--- config.mk ---
export PLATFORM = ihp-sg13g2
export DESIGN_NAME = mc_control_fsm
export DESIGN_NICKNAME = d
export VERILOG_FILES = /design/src/rtl/mc_control_fsm.sv
export SDC_FILE = /design/constraint.sdc
export NUM_CORES = 1
export LEC_CHECK = 0
export BUFFER_PORTS_ARGS = -buffer_cell sg13g2_buf_4
export CORE_UTILIZATION = 58
export DETAILED_ROUTE_END_ITERATION = 12
export GPL_TIMING_DRIVEN = 0
export PLACE_DENSITY = 0.93
export SLEW_MARGIN = 10
export SYNTH_ARGS = -nofsm -noshare
export SYNTH_HDL_FRONTEND = slang
export SYNTH_SLANG_ARGS = --single-unit
--- constraint.sdc ---
create_clock -name clk -period 3 [get_ports clk]
set_input_delay 0.3 -clock clk [delete_from_list [all_inputs] [get_ports clk]]
set_output_delay 0.3 -clock clk [all_outputs]
set_load 0.05 [all_outputs]
--- src/rtl/mc_control_fsm.sv ---
// Multi-cycle MIPS main control unit: sequences fetch, decode,
// execute, memory and writeback phases and counts retired instructions.
module mc_control_fsm #(
   parameter int CNT_W = 32
) (
   input  logic             clk,
   input  logic             rst_n,
   input  logic [5:0]       opcode,
   input  logic             mem_ready,
   output logic             pc_w,
   output logic             pc_w_cond,
   output logic             iord,
   output logic             mem_r,
   output logic             mem_w,
   output logic             ir_w,
   output logic             mem_to_reg,
   output logic             reg_dst,
   output logic             reg_w,
   output logic             alu_src_a,
   output logic [1:0]       alu_src_b,
   output logic [1:0]       alu_op,
   output logic [1:0]       pc_src,
   output logic [3:0]       state,
   output logic             illegal_op,
   output logic [CNT_W-1:0] instr_count
);

   typedef enum logic [3:0] {
      FETCH     = 4'd0,
      DECODE    = 4'd1,
      MEM_ADDR  = 4'd2,
      MEM_READ  = 4'd3,
      MEM_WB    = 4'd4,
      MEM_WRITE = 4'd5,
      EXECUTE   = 4'd6,
      R_WB      = 4'd7,
      BRANCH    = 4'd8,
      JUMP      = 4'd9,
      ADDI_EX   = 4'd10,
      ADDI_WB   = 4'd11
   } state_t;

   localparam logic [5:0] OP_R    = 6'b000000;
   localparam logic [5:0] OP_LW   = 6'b100011;
   localparam logic [5:0] OP_SW   = 6'b101011;
   localparam logic [5:0] OP_BEQ  = 6'b000100;
   localparam logic [5:0] OP_J    = 6'b000010;
   localparam logic [5:0] OP_ADDI = 6'b001000;

   state_t cur;
   state_t nxt;
   logic   retire;

   logic is_r;
   logic is_lw;
   logic is_sw;
   logic is_beq;
   logic is_j;
   logic is_addi;

   assign is_r    = (opcode == OP_R);
   assign is_lw   = (opcode == OP_LW);
   assign is_sw   = (opcode == OP_SW);
   assign is_beq  = (opcode == OP_BEQ);
   assign is_j    = (opcode == OP_J);
   assign is_addi = (opcode == OP_ADDI);

   assign state = cur;

   // State register; reset aborts any instruction in flight.
   always_ff @(posedge clk or negedge rst_n) begin
      if (!rst_n)
         cur <= FETCH;
      else
         cur <= nxt;
   end

   // Retired-instruction counter, wraps naturally.
   always_ff @(posedge clk or negedge rst_n) begin
      if (!rst_n)
         instr_count <= '0;
      else if (retire)
         instr_count <= instr_count + CNT_W'(1);
   end

   // Next-state and control decode; everything held low in reset.
   always_comb begin
      nxt        = FETCH;
      retire     = 1'b0;
      pc_w       = 1'b0;
      pc_w_cond  = 1'b0;
      iord       = 1'b0;
      mem_r      = 1'b0;
      mem_w      = 1'b0;
      ir_w       = 1'b0;
      mem_to_reg = 1'b0;
      reg_dst    = 1'b0;
      reg_w      = 1'b0;
      alu_src_a  = 1'b0;
      alu_src_b  = 2'b00;
      alu_op     = 2'b00;
      pc_src     = 2'b00;
      illegal_op = 1'b0;
      if (rst_n) begin
         case (cur)
            FETCH: begin
               mem_r     = 1'b1;
               alu_src_b = 2'b01;
               ir_w      = mem_ready;
               pc_w      = mem_ready;
               nxt       = mem_ready ? DECODE : FETCH;
            end
            DECODE: begin
               alu_src_b = 2'b11;
               unique case (1'b1)
                  is_lw,
                  is_sw:   nxt = MEM_ADDR;
                  is_r:    nxt = EXECUTE;
                  is_beq:  nxt = BRANCH;
                  is_j:    nxt = JUMP;
                  is_addi: nxt = ADDI_EX;
                  default: begin
                     nxt        = FETCH;
                     illegal_op = 1'b1;
                  end
               endcase
            end
            MEM_ADDR: begin
               alu_src_a = 1'b1;
               alu_src_b = 2'b10;
               unique case (1'b1)
                  is_lw:   nxt = MEM_READ;
                  is_sw:   nxt = MEM_WRITE;
                  default: nxt = FETCH;
               endcase
            end
            MEM_READ: begin
               mem_r = 1'b1;
               iord  = 1'b1;
               nxt   = mem_ready ? MEM_WB : MEM_READ;
            end
            MEM_WB: begin
               reg_w      = 1'b1;
               mem_to_reg = 1'b1;
               retire     = 1'b1;
            end
            MEM_WRITE: begin
               mem_w  = 1'b1;
               iord   = 1'b1;
               retire = mem_ready;
               nxt    = mem_ready ? FETCH : MEM_WRITE;
            end
            EXECUTE: begin
               alu_src_a = 1'b1;
               alu_op    = 2'b10;
               nxt       = R_WB;
            end
            R_WB: begin
               reg_w   = 1'b1;
               reg_dst = 1'b1;
               retire  = 1'b1;
            end
            BRANCH: begin
               alu_src_a = 1'b1;
               alu_op    = 2'b01;
               pc_w_cond = 1'b1;
               pc_src    = 2'b01;
               retire    = 1'b1;
            end
            JUMP: begin
               pc_w   = 1'b1;
               pc_src = 2'b10;
               retire = 1'b1;
            end
            ADDI_EX: begin
               alu_src_a = 1'b1;
               alu_src_b = 2'b10;
               nxt       = ADDI_WB;
            end
            ADDI_WB: begin
               reg_w  = 1'b1;
               retire = 1'b1;
            end
            default: nxt = FETCH;
         endcase
      end
   end

endmodule

==> impl_metrics.tcl, run 1 <==
set metrics [dict create \
    status "completed" \
    vias 1956 \
    path_cells "buf_4 -> buf_1 -> buf_1 -> inv_1 -> nor3_2 -> and4_2 -> buf_8 -> buf_1 -> nand4_1 -> xnor2_1" \
    clock_path_buffers 2 \
    fillCellCount 257 \
    setup_tns_ns 0 \
    cts_tree "done" \
    cts.htree.levels 3 \
    place_area_um2 4760 \
    num_antenna_cells 0 \
    synth-compound-area-share_pct 4.43 \
    drive_gt1_share_pct 26.2 \
    relSlewSlack_pct 86.9 \
    hpwl_um 6360 \
    die_h_um 116 \
    cts_buffers 9 \
    cpPeakStageDelay_ns 0.27 \
    synth_mux_area_share_pct 0.482 \
    leakage_nw 109 \
    start_util_pct 62.2 \
    finalCritPeriodShare_pct 63.7 \
    hold_class "flop to flop" \
    clkSinkCount 36 \
    wl_um 7860 \
    synth-simple-area-share_pct 29.9 \
    netlist_area_um2 3770 \
    reg2reg_setup_slack_ns 1.29 \
    cts-root-buf "buf_4" \
    netlist_instances 224 \
    drt-vias-per-instance 6.25 \
    worst_pin_slew_ns 0.327 \
    cts_hold_buf 0 \
    nets 320 \
    synth.distinct_cells 30 \
    maxCapViolCount 0 \
    vdd_drop_max_v 0.00163 \
    cts.clk_slew.worst_paths_ns 0.04 \
    critical_path.top_delay_family "buffers and inverters" \
    power_density_nw_per_um2 192 \
    cts_setup_buffers 0 \
    clk_latency_ns 0.22 \
    fin_crit_ns 1.91 \
    synth.area.top_cells "dfrbpq_1, xnor2_1, nand4_1" \
    synth-main-ff-cell "dfrbpq_1" \
    yosys_warnings 1 \
    grt_pass1_vias 1912 \
    track_usage_pct 8.19 \
    core-area_um2 6060 \
    yosysSeqAreaShare_pct 46.8 \
    finalInstanceArea_um2 4910 \
    grt_max_degree 9 \
    layout_common_cells "buf_4, dfrbpq_1, xnor2_1" \
    io_pins 62 \
    rows 20 \
    arrival_ns 2.01 \
    syn_avg_cell_area_um2 16.8 \
    synth-xor-area-share_pct 13.1 \
    yosys_register_bits 36 \
    routedWlPerCell_um 25.1 \
    antenna_found_initial 0 \
    die_w_um 116 \
    finalHoldViolCount 0 \
    crit_top_cell "buf_1" \
    skew_ns 0.00635 \
    rsz0062_at_grt "false" \
    cp-start-kind "input pin" \
    gp_congestion 0.506 \
    final_max_slew_viol_count 0 \
    syn_to_final_growth_pct 30.4 \
    synth_top_area_share_pct 46.8 \
    critPathKind "input pin to flop" \
    drv_fanout 0 \
    final-setup-viol-count 0 \
    portBuffers 61 \
    drt_iter0_markers 91 \
    cp_max_fo 8 \
    ctsResizeCount 0 \
    synthesis.nets 233 \
    synth_comb_area_leader "simple AND/OR/NAND/NOR gates" \
    ant_nets 0 \
    slowest_stage "and4_2" \
    final_common_cell "buf_4" \
    synth_largest_area_cell "dfrbpq_1" \
    fmax_mhz 523 \
    tapcell.inserted 0 \
    overflow 0 \
    cp.required_ns 3.10 \
    die-area_um2 13400 \
    drc 0 \
    cp.buffers_inverters 6 \
    cp-end-kind "flop" \
    grt_pass1_wl_um 12600 \
    drt_first_pass_iters 4 \
]
## worst paths after layout
kind | start | end | depth (start not counted)
max | rst_n | instr_count[28] | 10
min | instr_count[31] | instr_count[31] | 1
min in group asynchronous | rst_n | instr_count[2] | 2
max reg2reg | state[0] | instr_count[28] | 9
min reg2reg | instr_count[31] | instr_count[31] | 1
max in group asynchronous | rst_n | instr_count[31] | 3
## metrics by stage
step	power, W	utilization, %	hold WS, ns	cells	setup WS [ns]
CTS	0.000951	81.1	0.295	313	1.10
finish	0.000945	81.1	0.290	313	1.09
floorplan	0.000697	-	0.397	224	0.928
detailed placement	0.000734	78.6	0.281	300	0.873
global route	0.000974	81.1	0.322	313	0.982
global placement	0.000729	76.8	0.269	285	1.32
## cell families after synthesis
logic type             count (synthesis)
AND/OR/NAND/NOR                      115
flip-flops                            36
XOR/XNOR                              34
buffers and inverters                 23
AO/OA/AOI/OAI                         15
multiplexers                           1
## cell type report
type / count / area (um^2) / share of cell area (%)
clock inverter: 4 / 21.8 / 0.443
buffer: 12 / 140 / 2.84
timing repair buffer: 76 / 994 / 20.2
sequential: 36 / 1760 / 35.9
inverter: 11 / 59.9 / 1.22
clock buffer: 9 / 131 / 2.66
multi-input combinational: 165 / 1800 / 36.7
## state kept, by name, summed over array words and instances, names as in the netlist
signal	flops
state	4
instr_count	32
## routing by layer
layer,wire (um),vias to the layer above,share of wire (%),GRT usage [%]
Metal5,0,-,0,0
Metal2,4460,900,57,22.9
Metal4,300,0,3.8,0
Metal1,-,992,-,-
Metal3,3100,64,39,11.4
## cell usage after synthesis, types with 2 or more instances
cell	instances
buf_2	3
nor3_2	2
buf_8	2
dfrbpq_1	36
nor4_1	8
a22oi_1	2
xor2_1	12
or2_1	2
and2_1	7
nand2b_1	6
nand3_1	15
inv_1	11
nand2_1	8
nor2b_1	6
and4_1	6
a21oi_1	6
buf_1	5
buf_4	2
xnor2_1	22
and3_1	4
nor3_1	14
o21ai_1	2
nand4_1	16
a221oi_1	4
nor2_1	18
## report_power, final
part	switching, W	internal, W	total (W)
clock	0.000105	0.000114	0.000218
sequential	0.00000614	0.000649	0.000655
combinational	0.0000453	0.0000263	0.0000716
total	0.000156	0.000789	0.000945
Power figures use the tool's default switching activity.
==> inputs of run 2 (changes only) <==
Settings changed: CORE_UTILIZATION 58 to 53, PLACE_DENSITY 0.93 to 0.86.
Clock period 3 ns to 1.8 ns, I/O delays scaled along.
==> impl_metrics.tcl, run 2 (synthesis results as in run 1) <==
set metrics [dict create \
    status "completed" \
    setup_tns_ns 0 \
    arrival_ns 1.77 \
    critical_path.top_delay_family "simple AND/OR/NAND/NOR gates" \
    io_pins 62 \
    leakage_nw 141 \
    routedWlPerCell_um 25.6 \
    die-area_um2 14200 \
    dp.cells 300 \
    drt_iter0_markers 120 \
    portBuffers 61 \
    multi_input_area_um2 1830 \
    final_common_cell "buf_4" \
    overflow 0 \
    drt_first_pass_iters 4 \
    power_density_nw_per_um2 320 \
    core-area_um2 6670 \
    cp.required_ns 1.90 \
    fin_ws_ns 0.137 \
    largest_register_ffs 32 \
    final_max_slew_viol_count 0 \
    path_cells "buf_8 -> buf_1 -> and2_1 -> nor3_2 -> and4_2 -> buf_8 -> buf_1 -> nand4_1 -> xnor2_1" \
    regArea_um2 1760 \
    fillCellCount 313 \
    tapcell.inserted 0 \
    cts_tree "done" \
    finalHoldViolCount 0 \
    hpwl_um 6330 \
    maxCapViolCount 0 \
    drv_fanout 0 \
    cp-start-kind "flop" \
    nets 320 \
    finalInstanceArea_um2 4940 \
    cp-end-kind "flop" \
    die_w_um 119 \
    cts_buffers 9 \
    antenna_found_initial 0 \
    timing.rr.end "instr_count[28]" \
    start_util_pct 56.5 \
    place_area_um2 4770 \
    vdd_drop_max_v 0.00363 \
    clkSinkCount 36 \
    fmax_mhz 601 \
    grt_max_degree 9 \
    critPathKind "flop to flop" \
    cts.clk_slew.worst_paths_ns 0.04 \
    drc 0 \
    rows 21 \
    ant_nets 0 \
    vias 2001 \
    hold_depth 3 \
    cpPeakStageDelay_ns 0.26 \
    top_register "instr_count" \
    drive_gt1_share_pct 27.8 \
    relSlewSlack_pct 84.2 \
    reg2reg_from "state[3]" \
    hold_end "state[3]" \
    reg2reg_setup_slack_ns 0.14 \
    layout_common_cells "buf_4, dfrbpq_1, xnor2_1" \
    final-setup-viol-count 0 \
    wl_um 8010 \
    grt_pass1_vias 1917 \
    holdWs_ns 0.228 \
    cp_max_fo 8 \
    skew_ns 0.00609 \
    final_cell_count_no_fill 313 \
    holdCritStartpoint "opcode[1]" \
    track_usage_pct 8.16 \
    die_h_um 119 \
    syn_to_final_growth_pct 31.3 \
    clk_latency_ns 0.23 \
    slowest_stage "and4_2" \
    drt-vias-per-instance 6.39 \
    cts_hold_buf 0 \
    cts.htree.levels 3 \
    fin_crit_ns 1.66 \
    hold_class "input pin to flop" \
    gp_congestion 0.526 \
    reg2regPathDepth 9 \
    num_antenna_cells 0 \
    clock_path_buffers 2 \
    finalCritPeriodShare_pct 92.4 \
    preCtsSetupSlack_ns -0.150 \
    grt_pass1_wl_um 12800 \
    cp.buffers_inverters 4 \
    worst_pin_slew_ns 0.397 \
    cts-root-buf "buf_4" \
]
[run 2: area by class of cell]
cell class	count	share of cell area (%)
multi-input combinational	165	37.1
sequential	36	35.7
timing repair buffer	76	20.1
buffer	12	2.83
clock buffer	9	2.64
inverter	11	1.21
clock inverter	4	0.440
[run 2: through the flow]
stage                     power, W  util [%]
after floorplan            0.00116         -
after global placement     0.00122      69.9
after detailed placement   0.00122      71.6
after CTS                  0.00160      73.9
after global routing       0.00164      74.1
final                      0.00158      74.1
[run 2: what timing repair did]
item / 4_1_cts / 5_1_grt
resized for setup: 0 / 4
setup endpoints to repair: 0 / 14
setup buffers: 0 / 0
[run 2: worst max path at each step]
stage             start  slack, ns  depth (start not counted)               to
3_5_place_dp      rst_n      -0.15                         10  instr_count[17]
4_1_cts           rst_n       0.09                         10  instr_count[17]
3_3_place_gp      rst_n       0.22                          7  instr_count[18]
2_1_floorplan  state[3]      0.006                          5        alu_op[0]
6_report       state[3]       0.14                          9  instr_count[28]
5_1_grt        state[0]     -0.005                          9  instr_count[28]
[run 2: metal layers]
| layer | vias up | routed length (um) | global-route usage (%) |
|---|---|---|---|
| Metal1 | 996 | - | - |
| Metal2 | 912 | 4190 | 21.7 |
| Metal3 | 90 | 3350 | 11.9 |
| Metal4 | 3 | 468 | 0.233 |
| Metal5 | - | 11 | 0 |
[run 2: where the power goes]
part,internal [W],total (W),switching [W]
sequential,0.00108,0.00109,0.00000995
combinational,0.0000444,0.000119,0.0000747
clock,0.000190,0.000375,0.000185
total,0.00131,0.00158,0.000270
[run 2: tightest hold or removal path, cell delays in order]
cell and delay [ns]:
buf_4 0.07, a221oi_1 0.11, nor3_1 0.06
==> inputs of run 3 (changes only) <==
Settings changed: ABC_AREA set to 1, CORE_UTILIZATION 53 to 52.
==> impl_metrics.tcl, run 3 <==
set metrics [dict create \
    fmax_mhz 620 \
    hpwl_um 5280 \
    die-area_um2 13600 \
    wl_um 6620 \
    cts.clk_slew.worst_paths_ns 0.04 \
    track_usage_pct 6.98 \
    cts_buffers 9 \
    drv_fanout 0 \
    cts_tree "done" \
    syn_to_final_growth_pct 32.9 \
    layout_common_cells "buf_4, inv_1, dfrbpq_1" \
    relSlewSlack_pct 90.0 \
    setup_tns_ns 0 \
    cts_hold_buf 0 \
    cp_max_fo 5 \
    arrival_ns 1.71 \
    synthesis.nets 232 \
    critPathKind "flop to flop" \
    final-setup-viol-count 0 \
    maxCapViolCount 0 \
    path_cells "nor2b_2 -> nand2_2 -> nand3_1 -> nand4_1 -> nor3_2 -> nand4_1 -> nor3_2 -> nand3_1 -> nand2_1 -> nand2_1" \
    synth.distinct_cells 26 \
    core-area_um2 6440 \
    netlist_instances 223 \
    yosys_register_bits 36 \
    leakage_nw 151 \
    overflow 0 \
    cpPeakStageDelay_ns 0.22 \
    synth_largest_area_cell "dfrbpq_1" \
    largest_register_ffs 32 \
    drt_iter0_markers 68 \
    synth_top_area_share_pct 51.1 \
    yosysSeqAreaShare_pct 51.1 \
    antenna_found_initial 0 \
    hold_class "input pin to flop" \
    critical_path.top_delay_family "simple AND/OR/NAND/NOR gates" \
    die_w_um 117 \
    worst_pin_slew_ns 0.250 \
    num_antenna_cells 0 \
    synth-main-ff-cell "dfrbpq_1" \
    grt_pass1_wl_um 10600 \
    rows 21 \
    synth.area.top_cells "dfrbpq_1, xnor2_1, nand2_1" \
    power_density_nw_per_um2 341 \
    final_max_slew_viol_count 0 \
    clock_path_buffers 2 \
    wl_metal2_um 3900 \
    vias 1624 \
    status "completed" \
    p_total_w 0.00157 \
    gp_congestion 0.507 \
    drt-vias-per-instance 5.27 \
    grt_max_degree 9 \
    netlist_area_um2 3450 \
    dr_wl_metal4_um 55 \
    synth_most_common_cell "dfrbpq_1" \
    yosys-top-cells-count "dfrbpq_1, inv_1, nand2_1" \
    top_layer "Metal4" \
    finalHoldViolCount 0 \
    cp.required_ns 1.90 \
    start_util_pct 53.6 \
    cts.htree.levels 3 \
    cp-start-kind "flop" \
    cp.buffers_inverters 0 \
    clk_latency_ns 0.22 \
    drc 0 \
    portBuffers 61 \
    cts-root-buf "buf_4" \
    clkSinkCount 36 \
    finalCritPeriodShare_pct 89.6 \
    final_common_cell "buf_4" \
    fin_crit_ns 1.61 \
    drt_first_pass_iters 4 \
    die_h_um 117 \
    cp-end-kind "flop" \
    slowest_stage "dfrbpq_1" \
    io_pins 62 \
    skew_ns 0.00292 \
    nets 315 \
    routedWlPerCell_um 21.5 \
    syn_avg_cell_area_um2 15.5 \
    tapcell.inserted 0 \
    vdd_drop_max_v 0.00452 \
    routed-wl-metal3_um 2670 \
    yosys_warnings 1 \
    top_register "instr_count" \
    drive_gt1_share_pct 29.5 \
    grt_pass1_vias 1631 \
    ant_nets 0 \
]
==> run 3: cell count changes after synthesis, moves of 5 or more <==
cell     delta
and2_1      -6
and4_1      -6
inv_1      +19
nand2_1    +21
nand2_2     +5
nand3_1     -7
nand4_1     -9
nor2_1      +8
xnor2_1     -5
==> run 3: repair_timing <==
action                                  CTS  global route
setup buffers                             1             2
gates resized for setup                   1             5
endpoints found under the setup margin    3             5
pin swaps                                 0             1
==> run 3: power breakdown <==
part,total [W],internal (W),switching [W]
combinational,0.000111,0.0000423,0.0000690
sequential,0.00108,0.00107,0.00000963
clock,0.000371,0.000190,0.000181
total,0.00157,0.00131,0.000260
==> run 3: area by class of cell <==
| cell class | count | area (um^2) |
|---|---|---|
| fill | 295 | 1850 |
| clock buffer | 9 | 131 |
| multi-input combinational | 153 | 1510 |
| inverter | 32 | 181 |
| clock inverter | 4 | 21.8 |
| sequential | 36 | 1770 |
| buffer | 2 | 14.5 |
| timing repair buffer | 72 | 965 |
==> run 3: worst reg2reg max path: stages, from the launching register on <==
cell      delay (ns)
dfrbpq_1        0.22
nor2b_2         0.17
nand2_2         0.06
nand3_1         0.07
nand4_1         0.16
nor3_2          0.15
nand4_1         0.22
nor3_2          0.20
nand3_1         0.13
nand2_1         0.06
nand2_1         0.05
==> run 3: logic make-up after synthesis <==
family,count (synthesis),share of synthesized area [%]
and+or+nand+nor,111,28.1
AOI/OAI and AO/OA,17,4.67
buffers and inverters,34,5.67
xor gates and xnor gates,25,10.5
DFF,36,51.1
==> run 3: per-stage QoR <==
| stage | instance area, um^2 | setup WS [ns] | std cells | util [%] | hold WS (ns) |
|---|---|---|---|---|---|
| 4_1_cts | 4560 | 0.0370 | 306 | 70.8 | 0.199 |
| 6_report | 4590 | 0.188 | 308 | 71.3 | 0.211 |
| 5_1_grt | 4590 | -0.00334 | 308 | 71.3 | 0.233 |
| 2_1_floorplan | 3450 | 0.0609 | 223 | - | 0.277 |
| 3_3_place_gp | 4340 | 0.0139 | 284 | 67.4 | 0.274 |
| 3_5_place_dp | 4400 | -0.219 | 292 | 68.3 | 0.275 |
==> run 3: path summary, 6_finish.rpt <==
| check | from | to | slack, ns | cells after the start |
|---|---|---|---|---|
| max | state[3] | instr_count[20] | 0.19 | 10 |
| min | opcode[3] | state[2] | 0.21 | 3 |
| max reg2reg | state[3] | instr_count[20] | 0.19 | 10 |
| min reg2reg | instr_count[31] | instr_count[31] | 0.29 | 1 |
| max in group asynchronous | rst_n | instr_count[15] | 1.15 | 3 |
| min in group asynchronous | rst_n | state[0] | 0.33 | 2 |
==> run 3: layer usage <==
layer	global-route usage, %	up-vias
Metal2	19.5	700
Metal5	0	-
Metal1	-	908
Metal3	9.79	16
Metal4	0	0
